## config.mk

```make
export PLATFORM = ihp-sg13g2
export DESIGN_NAME = mem_arbiter
export DESIGN_NICKNAME = d
export VERILOG_FILES = /design/src/rtl/mem_arbiter_pkg.sv /design/src/rtl/mem_arbiter_select.sv /design/src/rtl/mem_arbiter.sv
export SDC_FILE = /design/constraint.sdc
export NUM_CORES = 1
export LEC_CHECK = 0
export ABC_CLOCK_PERIOD_IN_PS = 1260
export BUFFER_PORTS_ARGS = -buffer_cell sg13g2_buf_2
export CORE_MARGIN = 20
export CORE_UTILIZATION = 45
export CTS_BUF_LIST = sg13g2_buf_4 sg13g2_buf_8
export CTS_CLUSTER_SIZE = 4
export DETAILED_ROUTE_END_ITERATION = 10
export PLACE_DENSITY = 0.87
export SETUP_SLACK_MARGIN = 0.3
export SLEW_MARGIN = 20
export SYNTH_ARGS = -nofsm -noshare
export SYNTH_HDL_FRONTEND = slang
export SYNTH_SLANG_ARGS = --single-unit
```

## constraint.sdc

```tcl
create_clock -name clk -period 1.26 [get_ports clk]
set_clock_uncertainty 0.15 [all_clocks]
set_input_delay 0.063 -clock clk [delete_from_list [all_inputs] [get_ports clk]]
set_output_delay 0.063 -clock clk [all_outputs]
set_load 0.03 [all_outputs]
```

## src/rtl/mem_arbiter_pkg.sv

```systemverilog
// Shared LC-3b type definitions used by the memory arbiter.
// Word and write-mask widths, arbiter FSM states and port identifiers.
package lc3b_types;

    typedef logic [15:0] lc3b_word;
    typedef logic [1:0]  lc3b_mem_wmask;

    typedef enum logic [1:0] {
        IDLE,
        I_BUSY,
        D_BUSY
    } lc3b_arb_state;

    typedef enum logic {
        ARB_I,
        ARB_D
    } lc3b_arb_port;

endpackage

```

## src/rtl/mem_arbiter_select.sv

```systemverilog
// Combinational grant selection between the instruction and data ports.
// A lone requester always wins; on contention the port that did not win
// last time is chosen (a constant last_grant of ARB_I gives fixed D priority).
module mem_arbiter_select
    import lc3b_types::*;
(
    input  logic         i_req,
    input  logic         d_req,
    input  lc3b_arb_port last_grant,
    output logic         grant_valid,
    output lc3b_arb_port grant_port
);

    // Pick the winning port from the current request lines.
    always_comb begin
        grant_valid = i_req | d_req;
        grant_port  = ARB_D;
        if (i_req && !d_req) begin
            grant_port = ARB_I;
        end else if (i_req && d_req && (last_grant == ARB_D)) begin
            grant_port = ARB_I;
        end
    end

endmodule

```

## src/rtl/mem_arbiter.sv

```systemverilog
// Shared-memory arbiter: serialises I-fetch and D-memory word requests onto
// one physical-memory port and routes the completion back to the owner.
// Optional macro ARB_ROUND_ROBIN_EN: alternate grants on contested requests
// (default build uses fixed data-port priority).
module mem_arbiter
    import lc3b_types::*;
(
    input  logic          clk,
    input  logic          reset,

    input  logic          i_mem_read,
    input  lc3b_word      i_mem_address,
    output lc3b_word      i_mem_rdata,
    output logic          i_mem_resp,

    input  logic          d_mem_read,
    input  logic          d_mem_write,
    input  lc3b_word      d_mem_address,
    input  lc3b_word      d_mem_wdata,
    input  lc3b_mem_wmask d_mem_byte_enable,
    output lc3b_word      d_mem_rdata,
    output logic          d_mem_resp,

    output logic          pmem_read,
    output logic          pmem_write,
    output lc3b_word      pmem_address,
    output lc3b_word      pmem_wdata,
    output lc3b_mem_wmask pmem_byte_enable,
    input  lc3b_word      pmem_rdata,
    input  logic          pmem_resp
);

    lc3b_arb_state state;
    lc3b_arb_state state_next;

    lc3b_word      lat_addr;
    lc3b_word      lat_wdata;
    lc3b_mem_wmask lat_mask;
    logic          lat_write;

    logic          d_req;
    logic          grant_valid;
    lc3b_arb_port  grant_port;
    lc3b_arb_port  last_grant;
    logic          grant_now;

    // Simultaneous read+write on the data port is treated as a write.
    assign d_req     = d_mem_read | d_mem_write;
    assign grant_now = (state == IDLE) && grant_valid;

    mem_arbiter_select u_select (
        .i_req       (i_mem_read),
        .d_req       (d_req),
        .last_grant  (last_grant),
        .grant_valid (grant_valid),
        .grant_port  (grant_port)
    );

`ifdef ARB_ROUND_ROBIN_EN
    // Remember the most recent winner; reset value makes the first contest go to D.
    always_ff @(posedge clk) begin
        if (reset) begin
            last_grant <= ARB_I;
        end else if (grant_now) begin
            last_grant <= grant_port;
        end
    end
`else
    assign last_grant = ARB_I;
`endif

    // State register.
    always_ff @(posedge clk) begin
        if (reset) begin
            state <= IDLE;
        end else begin
            state <= state_next;
        end
    end

    // Next-state: grant from IDLE, return to IDLE on the memory completion.
    always_comb begin
        state_next = state;
        case (state)
            IDLE: begin
                if (grant_valid) begin
                    state_next = (grant_port == ARB_D) ? D_BUSY : I_BUSY;
                end
            end
            I_BUSY, D_BUSY: begin
                if (pmem_resp) begin
                    state_next = IDLE;
                end
            end
            default: state_next = IDLE;
        endcase
    end

    // Capture the granted request so the physical port sees stable values.
    always_ff @(posedge clk) begin
        if (reset) begin
            lat_addr  <= '0;
            lat_wdata <= '0;
            lat_mask  <= '0;
            lat_write <= 1'b0;
        end else if (grant_now) begin
            if (grant_port == ARB_D) begin
                lat_addr  <= d_mem_address;
                lat_wdata <= d_mem_wdata;
                lat_mask  <= d_mem_byte_enable;
                lat_write <= d_mem_write;
            end else begin
                lat_addr  <= i_mem_address;
                lat_wdata <= '0;
                lat_mask  <= '0;
                lat_write <= 1'b0;
            end
        end
    end

    // Drive the physical port from the latches and route completion to the owner.
    // Responses are suppressed during reset so an aborted transaction never completes.
    always_comb begin
        pmem_read        = (state != IDLE) && !lat_write;
        pmem_write       = (state != IDLE) &&  lat_write;
        pmem_address     = lat_addr;
        pmem_wdata       = lat_wdata;
        pmem_byte_enable = lat_mask;
        i_mem_resp       = (state == I_BUSY) && pmem_resp && !reset;
        d_mem_resp       = (state == D_BUSY) && pmem_resp && !reset;
        i_mem_rdata      = (state == I_BUSY) ? pmem_rdata : '0;
        d_mem_rdata      = (state == D_BUSY) ? pmem_rdata : '0;
    end

endmodule

```

# Word level (Yosys, flattened, before mapping)
# Index checks and enable logic that the tools add are counted.
[totals]
regBits = 37
in_bits = 72
output_inout_bits = 70
[op_classes]
eq_ne = 4
muxes = 10
bitwise = 2
reduce_logical = 15
[op_table]
columns = ["op", "count"]
rows = [
  ["$mux 16", 4],
  ["$logic_and 1x1->1", 8],
  ["$mux 2", 4],
  ["$ne 2x2->1 const B", 2],
  ["$pmux 2 s2", 1],
  ["$logic_not 1->1", 3],
  ["$eq 2x1->1 const B", 1],
  ["$eq 2x2->1 const B", 1],
  ["$logic_not 2->1", 1],
  ["$or 1x1->1", 2],
  ["$reduce_and 2->1", 1],
  ["$reduce_bool 2->1", 1],
  ["$reduce_or 2->1", 1],
  ["$mux 1", 1],
]

# Logic depth before layout (Yosys ltp)
# Gate-level depths: netlist of run 1.
[depth]
depth_word = 6
depth_mapped = 5

# By module
# From an unflattened synthesis of run 1, not the netlist that was laid out.
[hier_totals]
hier_cells = 243
area_unflattened_um2 = 4238.4
[by_module_without_submodules]
columns = ["mod", "instances", "cells_each", "area_per_inst_um2", "seq_area_each_um2"]
rows = [
  ["mem_arbiter", 1, 240, 4213.0, 1812.6],
  ["mem_arbiter_select", 1, 3, 25.4, 0.0],
]

# Least setup slack after synthesis of run 1
# Ideal clock, no wire load.
[synth_path]
kind = "register to register"
from = "reg state[0]"
to = "reg lat_addr[10], in the netlist pmem_address[10]"
setup_time_ns = 0.131
arrival_time_ns = 0.729
path_slack_ns = 0.250
stages_incl_launch_ff = 5
path_buffers = 1
period_less_slack_ns = 1.010
cell_sequence = "dfrbpq_1 or2_1 nor3_2 buf_8 a221oi_1"
[synth_via]
elab_chain_len = 2
[synth_lines]
columns = ["item", "line_no", "rtl"]
rows = [
  ["start: declaration", "mem_arbiter.sv:33", "lc3b_arb_state state;"],
  ["start signal: assignment", "mem_arbiter.sv:77", "state <= state_next;"],
  ["$logic_not 2->1", "mem_arbiter.sv:49", "assign grant_now = (state == IDLE) && grant_valid;"],
  ["$logic_and 1x1->1", "mem_arbiter.sv:49", ""],
  ["end signal: assignment", "mem_arbiter.sv:108", "lat_addr <= d_mem_address;"],
  ["end signal: assignment", "mem_arbiter.sv:113", "lat_addr <= i_mem_address;"],
  ["end: declaration", "mem_arbiter.sv:36", "lc3b_word lat_addr;"],
]
# No other way between the ends.
# A chain may end at the register's enable or synchronous reset.

# Worst setup path in the final report of run 1
[layout_path]
from = "reg state[0]"
to = "reg lat_addr[4], in the netlist pmem_address[4]"
# Same word-level chain as after synthesis.

==> impl_metrics.yaml, run 1 <==
drt:
  wirelength_mm: 19.90
  drc_errors: 0
  ant_nets: 0
  topRoutingLayerUsed: "Metal5"
  firstDrtPassIters: 4
  metal3_length_mm: 7.123
  vias: 3254
  metal2_length_mm: 9.198
  wire_per_inst_um: 39.79
  metal4_length_mm: 3.557
  drt_first_iter_violations: 411
  post_drt_via_cell_ratio: 6.508
critical_path:
  r2r_slack_ps: -40
  cpMostUsedCell: "buf_1"
  rr_endpoint: "pmem_address[4]"
  path_buf_inv: 3
  worstPathRequired_ps: 1200
  worstPathArrival_ps: 1240
  max_stage_delay_ps: 230
  cp_slowest_cell: "dfrbpq_2"
  cp_top_family: "simple AND/OR/NAND/NOR gates"
  worst_setup_path_start_kind: "flop"
  path_cells: "buf_1 -> nor3_2 -> nand2b_2 -> buf_8 -> buf_1 -> a221oi_1"
  cp_max_fo: 7
  crit_type: "reg -> reg"
  reg2regPathDepth: 6
  setup.worst_path.end_class: "flop"
  reg2reg_from: "state[0]"
job:
  cap_violations: 0
sta:
  rsz0062_at_grt: "true"
  drv_fanout: 0
  setup_ws_ps: -38.92
  slew_headroom_pct: 91.13
  hold_viol: 0
  worst_pin_slew_ps: 222.4
  finalCritPeriodShare_pct: 103.1
  clock.fmax_ghz: 0.7699
  finalSetupTns_ps: -169.0
  drv_slew: 0
  setup_viol: 8
  fin_crit_ps: 1299
placement:
  place.gp.congestion: 0.5674
  place_ws_ps: 55.79
  io_buffers: 141
  dpl.hpwl_mm: 9.043
global_routing:
  grt_max_degree: 9
  grt_first_pass_wirelength_mm: 23.13
  grt_antenna_before_repair: 0
  overflow: 0
  grt_usage_pct: 13.27
  first_global_vias: 2799
floorplan:
  start_util_pct: 48.02
  core_area_um2: 7345
  die_h_um: 128.5
  die_x_um: 128.5
  row_count: 22
  taps: 0
  num_io_pins: 142
  dieArea_um2: 16520
synth:
  syn_inst: 228
  yosys_warnings: 1
  yosysSeqAreaShare_pct: 51.39
  yosysUniqueCellTypes: 21
  syn_area_um2: 3527
  ys_seq_elements: 37
  syn_area_per_cell_um2: 15.47
clock_tree:
  htreeDepth: 3
  cts_tree: "built"
  clock-sinks: 37
  clkTransAtPathRegs_ps: 50
  ctsRootBufferMaster: "buf_4"
  cts_buffers: 9
  clk_latency_ps: 240
  clockBufferDepth: 2
power:
  total_power_mw: 3.408
  power.leakage_nw: 132.5
  p_per_area_nw_per_um2: 469.1
  peakVddDrop_uv: 4319
worst_hold_path:
  hold_class: "in -> reg"
  worstHoldEndpoint: "pmem_address[5]"
  holdPathStages: 5
  worstHoldStart: "reset"
final_layout:
  multi_input_area_um2: 1448
  syn2layout_area_growth_pct: 106.0
  seq_area_um2: 1816
  drive_above_1_share_pct: 42.00
  diodes: 0
  nNetsFinal: 571
  final_cell_mix: "buf_2 (112), buf_8 (54), dlygate4sd3_1 (53), inv_1 (40), tiehi (37)"
  final_common_cell: "buf_2"
  nFillCells: 35
outcome:
  status: "complete, but fails checks"
  violations: "negative setup slack"
[through the flow]
| step | instances | area [µm²] | utilization (%) | hold slack (ps) |
|---|---|---|---|---|
| after CTS | 492 | 6902 | 93.97 | -167.5 |
| after detailed placement | 415 | 5098 | 69.42 | 67.33 |
| after global placement | 415 | 5098 | 69.42 | 60.71 |
| after global routing | 500 | 7265 | 98.91 | 95.78 |
| after floorplan | 264 | 3792 | - | -34.32 |
| final | 500 | 7265 | 98.91 | 102.8 |
[worst max-delay path by stage]
stage / start / to / slack (ps) / cells past startpoint
after CTS: state[1] / d_mem_resp / 120 / 4
after floorplan: state[0] / pmem_address[10] / 260 / 4
final: state[0] / pmem_address[4] / -40 / 6
after global routing: state[0] / pmem_address[12] / -70 / 5
after detailed placement: state[0] / pmem_address[5] / 60 / 5
after global placement: state[0] / pmem_address[10] / 140 / 5
[flip-flops by register name, summed over array words and instances (netlist names)]
register / count
pmem_address: 16
pmem_wdata: 16
pmem_byte_enable: 2
state: 2
lat_write: 1
[synth_stat cells (all sizes together)]
cell type | instances | area share [%]
dfrbpq | 37 | 51
inv | 37 | 5.7
and2 | 34 | 8.7
o21ai | 20 | 5.1
nor3 | 19 | 5.3
nand3 | 18 | 4.6
nand2 | 17 | 3.5
a221oi | 16 | 6.6
buf | 14 | 4.2
nand2b | 4 | 1.2
or2 | 3 | 0.77
a21oi | 2 | 0.51
and3 | 2 | 0.72
nor2b | 2 | 0.72
nand3b | 1 | 0.36
nor2 | 1 | 0.31
tiehi | 1 | 0.21
[kinds of logic after synthesis]
kind of cell	share of synthesized area, %
buf+inv	9.928
simple gates	26.23
other cells	0.2058
flops	51.39
compound gates	12.24
[power breakdown]
group	switching, mW	internal (mW)
logic	0.524	0.495
registers	0.0576	1.73
clock network	0.328	0.270
total	0.910	2.50
[tightest hold or removal path, cell delays in order]
cell	delay, ps
buf_2	80
nor3_2	70
nand2b_2	80
buf_8	100
a221oi_1	60
[area by class of cell]
cell class / instances / area share, %
multi-input cells: 139 / 19.93
clock buffers: 9 / 1.798
flip-flops and latches: 37 / 25.00
inverters: 37 / 2.772
clock inverters: 3 / 0.2248
repair buffers: 238 / 46.58
tie cells: 37 / 3.696
[metal layers]
| metal | vias to the layer above | GRT usage [%] |
|---|---|---|
| Metal1 | 1293 | - |
| Metal2 | 1545 | 37.11 |
| Metal3 | 410 | 16.70 |
| Metal4 | 6 | 2.108 |
| Metal5 | - | 0 |
[what timing repair did]
action,in CTS,in global routing
setup endpoints to repair,72,73
gates cloned,0,0
hold buffers,51,3
endpoints found under the hold margin,37,2
pin swaps,40,32
resized for setup,105,47
setup buffers,14,5
No activity file was read; power rests on OpenSTA's default activity.
==> run 2, diff against run 1 <==
PLACE_DENSITY = 0.83   (was 0.87)
==> run 2 against run 1 <==
Compared with the run above: area after synthesis stayed put; the run now fails in global routing; synthesized cell count stayed put.
==> impl_metrics.yaml, run 2 <==
outcome:
  status: "stopped before the end"
  lastStage: "global routing"
  firstError: "[ERROR DPL-0033] detailed placement checks failed during check placement."
synth:
  syn_area_per_cell_um2: 15.47
  ys_top_cells_by_area: "dfrbpq_1 (51%), and2_1 (8.7%), a221oi_1 (6.6%)"
  yosys_warnings: 1
  syn_area_um2: 3527
  yosysSeqAreaShare_pct: 51.39
  synth_ff_type: "dfrbpq_1"
  synthDominantCellAreaShare_pct: 51.39
  syn_inst: 228
  synth_common_cells: "dfrbpq_1 (37), inv_1 (37), and2_1 (34)"
  yosys.area.top_type: "dfrbpq_1"
  yosysUniqueCellTypes: 21
  ys_seq_elements: 37
floorplan:
  start_util_pct: 48.02
  num_io_pins: 142
  row_count: 22
  die_x_um: 128.5
  die_h_um: 128.5
placement:
  place.gp.congestion: 0.5656
  placedCellCount: 415
  io_buffers: 141
  dpl.hpwl_mm: 8.708
clock_tree:
  ctsRootBufferMaster: "buf_4"
  clock-sinks: 37
  clockBufferDepth: 2
  htreeDepth: 3
  cts_buffers: 9
sta:
  worstEndpointGrtRepair: "d_mem_resp"
  worst_path_end_type: "primary output"
global_routing:
  grt_antenna_before_repair: 0
  grt_max_degree: 9
-- run 2: cell counts after synthesis --
No cell type changed its count.
-- run 2: cells by family after synthesis --
group                  share of synthesized area [%]
other                                         0.2058
buffers and inverters                          9.928
flip-flops                                     51.39
AO/OA/AOI/OAI                                  12.24
AND/OR/NAND/NOR                                26.23
-- run 2: metrics by stage --
stage	setup WS, ps	instance area [µm²]	hold WS (ps)
floorplan	262.8	3792	-34.32
global placement	133.6	5100	66.87
detailed placement	81.28	5100	66.70
CTS	127.6	7044	-62.63
-- run 2: what timing repair did --
item                       CTS
setup buffers               16
gates resized for setup    109
hold buffers                55
setup endpoints to repair   72
hold endpoints to repair    37
pin swaps                   36
==> run 3, diff against run 2 <==
CORE_UTILIZATION = 40   (was 45)
CTS_BUF_LIST = default   (was sg13g2_buf_4 sg13g2_buf_8)
CTS_CLUSTER_SIZE = default   (was 4)
PLACE_DENSITY = default   (was 0.83)
PLACE_DENSITY_LB_ADDON = 0.15   (was default)
SETUP_SLACK_MARGIN = default   (was 0.3)
==> run 3 against run 2 <==
Compared with the run above: the run now ends clean.
==> impl_metrics.yaml, run 3 (synthesis gave the netlist of run 1 again) <==
floorplan:
  core_area_um2: 8491
  die_h_um: 133.9
  die_x_um: 133.9
  row_count: 24
  num_io_pins: 142
  dieArea_um2: 17930
  taps: 0
  start_util_pct: 41.54
sta:
  setup_ws_ps: 52.43
  hold_viol: 0
  fin_crit_ps: 1208
  worst_pin_slew_ps: 172.2
  drv_fanout: 0
  drv_slew: 0
  setup_viol: 0
  finalCritPeriodShare_pct: 95.84
  clock.fmax_ghz: 0.8281
  slew_headroom_pct: 93.13
drt:
  ant_nets: 0
  wirelength_mm: 11.48
  vias: 2423
  drc_errors: 0
  firstDrtPassIters: 4
  metal4_length_um: 269
  drt_first_iter_violations: 130
  metal3_length_mm: 5.009
  wire_per_inst_um: 23.47
  post_drt_via_cell_ratio: 4.955
  topRoutingLayerUsed: "Metal4"
  metal2_length_mm: 6.199
clock_tree:
  clockBufferDepth: 2
  ctsRootBufferMaster: "buf_4"
  clk_latency_ps: 220
  cts_tree: "built"
  cts_buffers: 9
  clock-sinks: 37
  clkTransAtPathRegs_ps: 40
  htreeDepth: 3
final_layout:
  nFillCells: 416
  drive_above_1_share_pct: 33.95
  final_common_cell: "buf_2"
  nNetsFinal: 560
  final_cell_mix: "buf_2 (149), dlygate4sd3_1 (55), inv_1 (40), tiehi (37), dfrbpq_1 (36)"
  seq_area_um2: 1814
  diodes: 0
  multi_input_area_um2: 1357
  finish.utilization_pct: 73.16
  syn2layout_area_growth_pct: 76.13
power:
  peakVddDrop_uv: 5338
  p_per_area_nw_per_um2: 485.8
  power.leakage_nw: 188.9
global_routing:
  grt_first_pass_wirelength_mm: 16.68
  grt_usage_pct: 8.541
  grt_max_degree: 9
  grt_antenna_before_repair: 0
  first_global_vias: 2445
  overflow: 0
critical_path:
  rr_endpoint: "pmem_address[8]"
  worstPathRequired_ps: 1200
  reg2reg_from: "state[1]"
  worst_setup_path_start_kind: "primary input"
  worstPathArrival_ps: 1140
  r2r_slack_ps: 70
  cp_max_fo: 6
  setup.worst_path.end_class: "flop"
  reg2regPathDepth: 5
  crit_type: "in -> reg"
worst_hold_path:
  holdPathStages: 4
  hold_class: "in -> reg"
  worstHoldEndpoint: "pmem_address[5]"
  worstHoldStart: "reset"
placement:
  place.gp.congestion: 0.5691
  dpl.hpwl_mm: 8.469
  io_buffers: 141
  place_ws_ps: 45.54
outcome:
  status: "finished, final reports clean"
job:
  cap_violations: 0
run 3: power breakdown:
part           switching (mW)  internal, mW
Sequential             0.0416          1.73
Clock                   0.263         0.269
Combinational           0.382         0.327
run 3: layout make-up:
type | count | share of cell area (%)
multi-input combinational | 139 | 21.85
inverter | 37 | 3.242
clock buffer | 9 | 2.103
tie | 37 | 4.322
clock inverter | 3 | 0.2629
sequential | 37 | 29.21
timing repair buffer | 227 | 39.02
run 3: worst max-delay path, stage by stage:
cell	delay, ps
dlygate4sd3_1	360
buf_2	100
or2_1	180
nor3_2	150
buf_1	170
a221oi_1	120
run 3: how the worst max path moves through the flow:
stage	from	endpoint	slack, ps	cells after the start
after floorplan	state[0]	pmem_address[10]	250	4
after global placement	state[0]	pmem_byte_enable[1]	70	4
after detailed placement	state[0]	pmem_wdata[15]	50	4
after CTS	state[1]	d_mem_rdata[8]	20	4
after global routing	state[1]	d_mem_rdata[12]	-3	4
final	d_mem_write	pmem_address[8]	50	6
run 3: per-stage QoR:
stage / total power, mW / TNS [ps] / instance area [µm²] / hold WS (ps) / cells
final: 3.018 / 0 / 6213 / 19.53 / 489
after global routing: 3.132 / -2.864 / 6213 / 16.34 / 489
after CTS: 3.025 / 0 / 6187 / 5.776 / 488
after detailed placement: 2.381 / 0 / 5111 / 75.35 / 417
after global placement: 2.373 / 0 / 5111 / 68.88 / 417
after floorplan: 2.125 / 0 / 3788 / -34.28 / 264
run 3: routing by layer:
layer	up-vias	track usage (%)
Metal5	-	0
Metal4	0	0.1873
Metal3	63	12.78
Metal2	1094	22.48
Metal1	1266	-
run 3: timing repair:
action                                 CTS  global route
setup endpoints to repair               16            42
setup buffers                            4             1
pin swaps                                0             1
hold buffers                            55             0
gates resized for setup                  1             7
endpoints found under the hold margin   37             0
==> run 4, diff against run 3 <==
SYNTH_HIERARCHICAL = 1   (was default)
TNS_END_PERCENT = 30   (was default)
==> run 4 against run 3 <==
Compared with the run above: highest routed layer is now Metal5; combinational power increased by 19%; sequential power about the same; area after synthesis increased by 20%; non-clock buffer count decreased by 1; synthesized cell count increased by 6.6%; register-to-register slack improved by 90 ps; global-route usage decreased by 0.48 points.
==> impl_metrics.yaml, run 4 <==
outcome:
  status: "finished, final reports clean"
critical_path:
  worstPathArrival_ps: 980
  reg2regPathDepth: 4
  worstPathRequired_ps: 1050
  cp_max_fo: 8
  crit_type: "in -> out"
  worst_setup_path_start_kind: "primary input"
  setup.worst_path.end_class: "output port"
global_routing:
  grt_max_degree: 9
  grt_antenna_before_repair: 0
  first_global_vias: 2678
  grt_first_pass_wirelength_mm: 18.06
  overflow: 0
  grt_usage_pct: 8.056
sta:
  slew_headroom_pct: 93.01
  setup_ws_ps: 66.89
  finalSetupTns_ps: 0
  fin_crit_ps: 1193
  worst_pin_slew_ps: 175.2
  finalCritPeriodShare_pct: 94.69
  setup_viol: 0
  drv_slew: 0
  clock.fmax_ghz: 0.8381
  drv_fanout: 0
  hold_viol: 0
  rsz0062_at_grt: "false"
placement:
  place.gp.congestion: 0.5351
  post_dp_cell_area_um2: 5597
  dpl.hpwl_mm: 9.470
  io_buffers: 141
  place_ws_ps: 47.88
floorplan:
  die_h_um: 142.9
  start_util_pct: 41.98
  core_area_um2: 10100
  die_x_um: 142.9
  dieArea_um2: 20430
  row_count: 26
  taps: 0
  num_io_pins: 142
clock_tree:
  cts_tree: "built"
  htreeDepth: 3
  clock-sinks: 37
  clockBufferDepth: 2
  ctsRootBufferMaster: "buf_4"
  clkTransAtPathRegs_ps: 40
  cts_buffers: 9
  clk_latency_ps: 220
final_layout:
  fin_area_um2: 6467
  diodes: 0
  nNetsFinal: 562
  drive_above_1_share_pct: 38.09
  final_common_cell: "buf_2"
  syn2layout_area_growth_pct: 52.57
  nFillCells: 526
  final_cell_mix: "buf_2 (154), dlygate4sd3_1 (42), tiehi (37), dfrbpq_1 (35)"
synth:
  yosysSeqAreaShare_pct: 42.77
  ys_top_cells_by_area: "dfrbpq_1 (43%), a21oi_1 (7.1%), and2_1 (7.1%)"
  syn_area_um2: 4238
  syn_inst: 243
  yosys_warnings: 4
  synth_most_common_cell: "dfrbpq_1"
  synthDominantCellAreaShare_pct: 42.77
  synth_common_cells: "dfrbpq_1 (37), a21oi_1 (33), and2_1 (33)"
  yosys.area.top_type: "dfrbpq_1"
  synth_ff_type: "dfrbpq_1"
  yosysUniqueCellTypes: 26
  ys_seq_elements: 37
  syn_area_per_cell_um2: 17.44
power:
  peakVddDrop_uv: 4229
  p_per_area_nw_per_um2: 488.7
  power.leakage_nw: 277.1
worst_hold_path:
  hold_class: "in -> reg"
  holdPathStages: 4
drt:
  drt_first_iter_violations: 147
  post_drt_via_cell_ratio: 5.177
  ant_nets: 0
  wire_per_inst_um: 25.10
  firstDrtPassIters: 4
  drc_errors: 0
  vias: 2542
  wirelength_mm: 12.33
job:
  cap_violations: 0
## run 4: where the power goes
part	switching, mW	internal (mW)
clock network	0.277	0.269
logic	0.458	0.386
registers	0.0397	1.73
## run 4: stage by stage
| step | utilization, % | power, mW | instances | hold slack [ps] |
|---|---|---|---|---|
| 5_1_grt | 64.05 | 3.293 | 491 | 4.572 |
| 3_5_place_dp | 55.45 | 2.542 | 435 | 95.62 |
| 4_1_cts | 63.59 | 3.173 | 488 | 4.105 |
| 3_3_place_gp | 55.45 | 2.533 | 435 | 92.19 |
| 6_report | 64.05 | 3.160 | 491 | 8.786 |
| 2_1_floorplan | - | 2.350 | 279 | 17.80 |
## run 4: path summary, 6_finish.rpt
check                   start         endpoint  slack (ps)
max                     reset       d_mem_resp          70
min          d_mem_address[4]  pmem_address[4]           9
max reg2reg          state[0]  pmem_address[7]         160
min reg2reg   pmem_address[2]  pmem_address[2]         140
## run 4: worst max-delay path: stages
cell and delay [ps]:
dlygate4sd3_1 360, buf_2 130, buf_4 120, nand2b_1 100, nor2_1 70, buf_2 130
## run 4: what timing repair did
item / 4_1_cts / 5_1_grt
hold endpoints to repair: 32 / 1
pin swaps: 0 / 0
setup buffers: 0 / 2
setup endpoints to repair: 9 / 23
resized for setup: 2 / 5
hold buffers: 41 / 1
## run 4: metal layers
metal / share of wire, % / vias up / wire length (µm) / track usage, %
Metal1: - / 1342 / - / -
Metal4: 2.2 / 2 / 268 / 0.1852
Metal5: 0.016 / - / 2 / 0
Metal3: 43 / 51 / 5353 / 12.17
Metal2: 54 / 1147 / 6701 / 20.95
## run 4: logic make-up after synthesis
family	Yosys count	share of synthesized area, %
other cells	2	0.3425
compound gates	54	11.60
buf+inv	31	13.91
mux	16	6.849
simple gates	103	24.53
flops	37	42.77
## run 4: cell type report
| cell class | instances | area, µm² | area share, % |
|---|---|---|---|
| clock buffers | 9 | 130.6 | 2.020 |
| tie cells | 38 | 275.8 | 4.265 |
| repair buffers | 226 | 2371 | 36.67 |
| inverters | 5 | 30.84 | 0.4770 |
| flip-flops and latches | 37 | 1816 | 28.09 |
| clock inverters | 3 | 16.33 | 0.2525 |
| multi-input cells | 173 | 1825 | 28.23 |
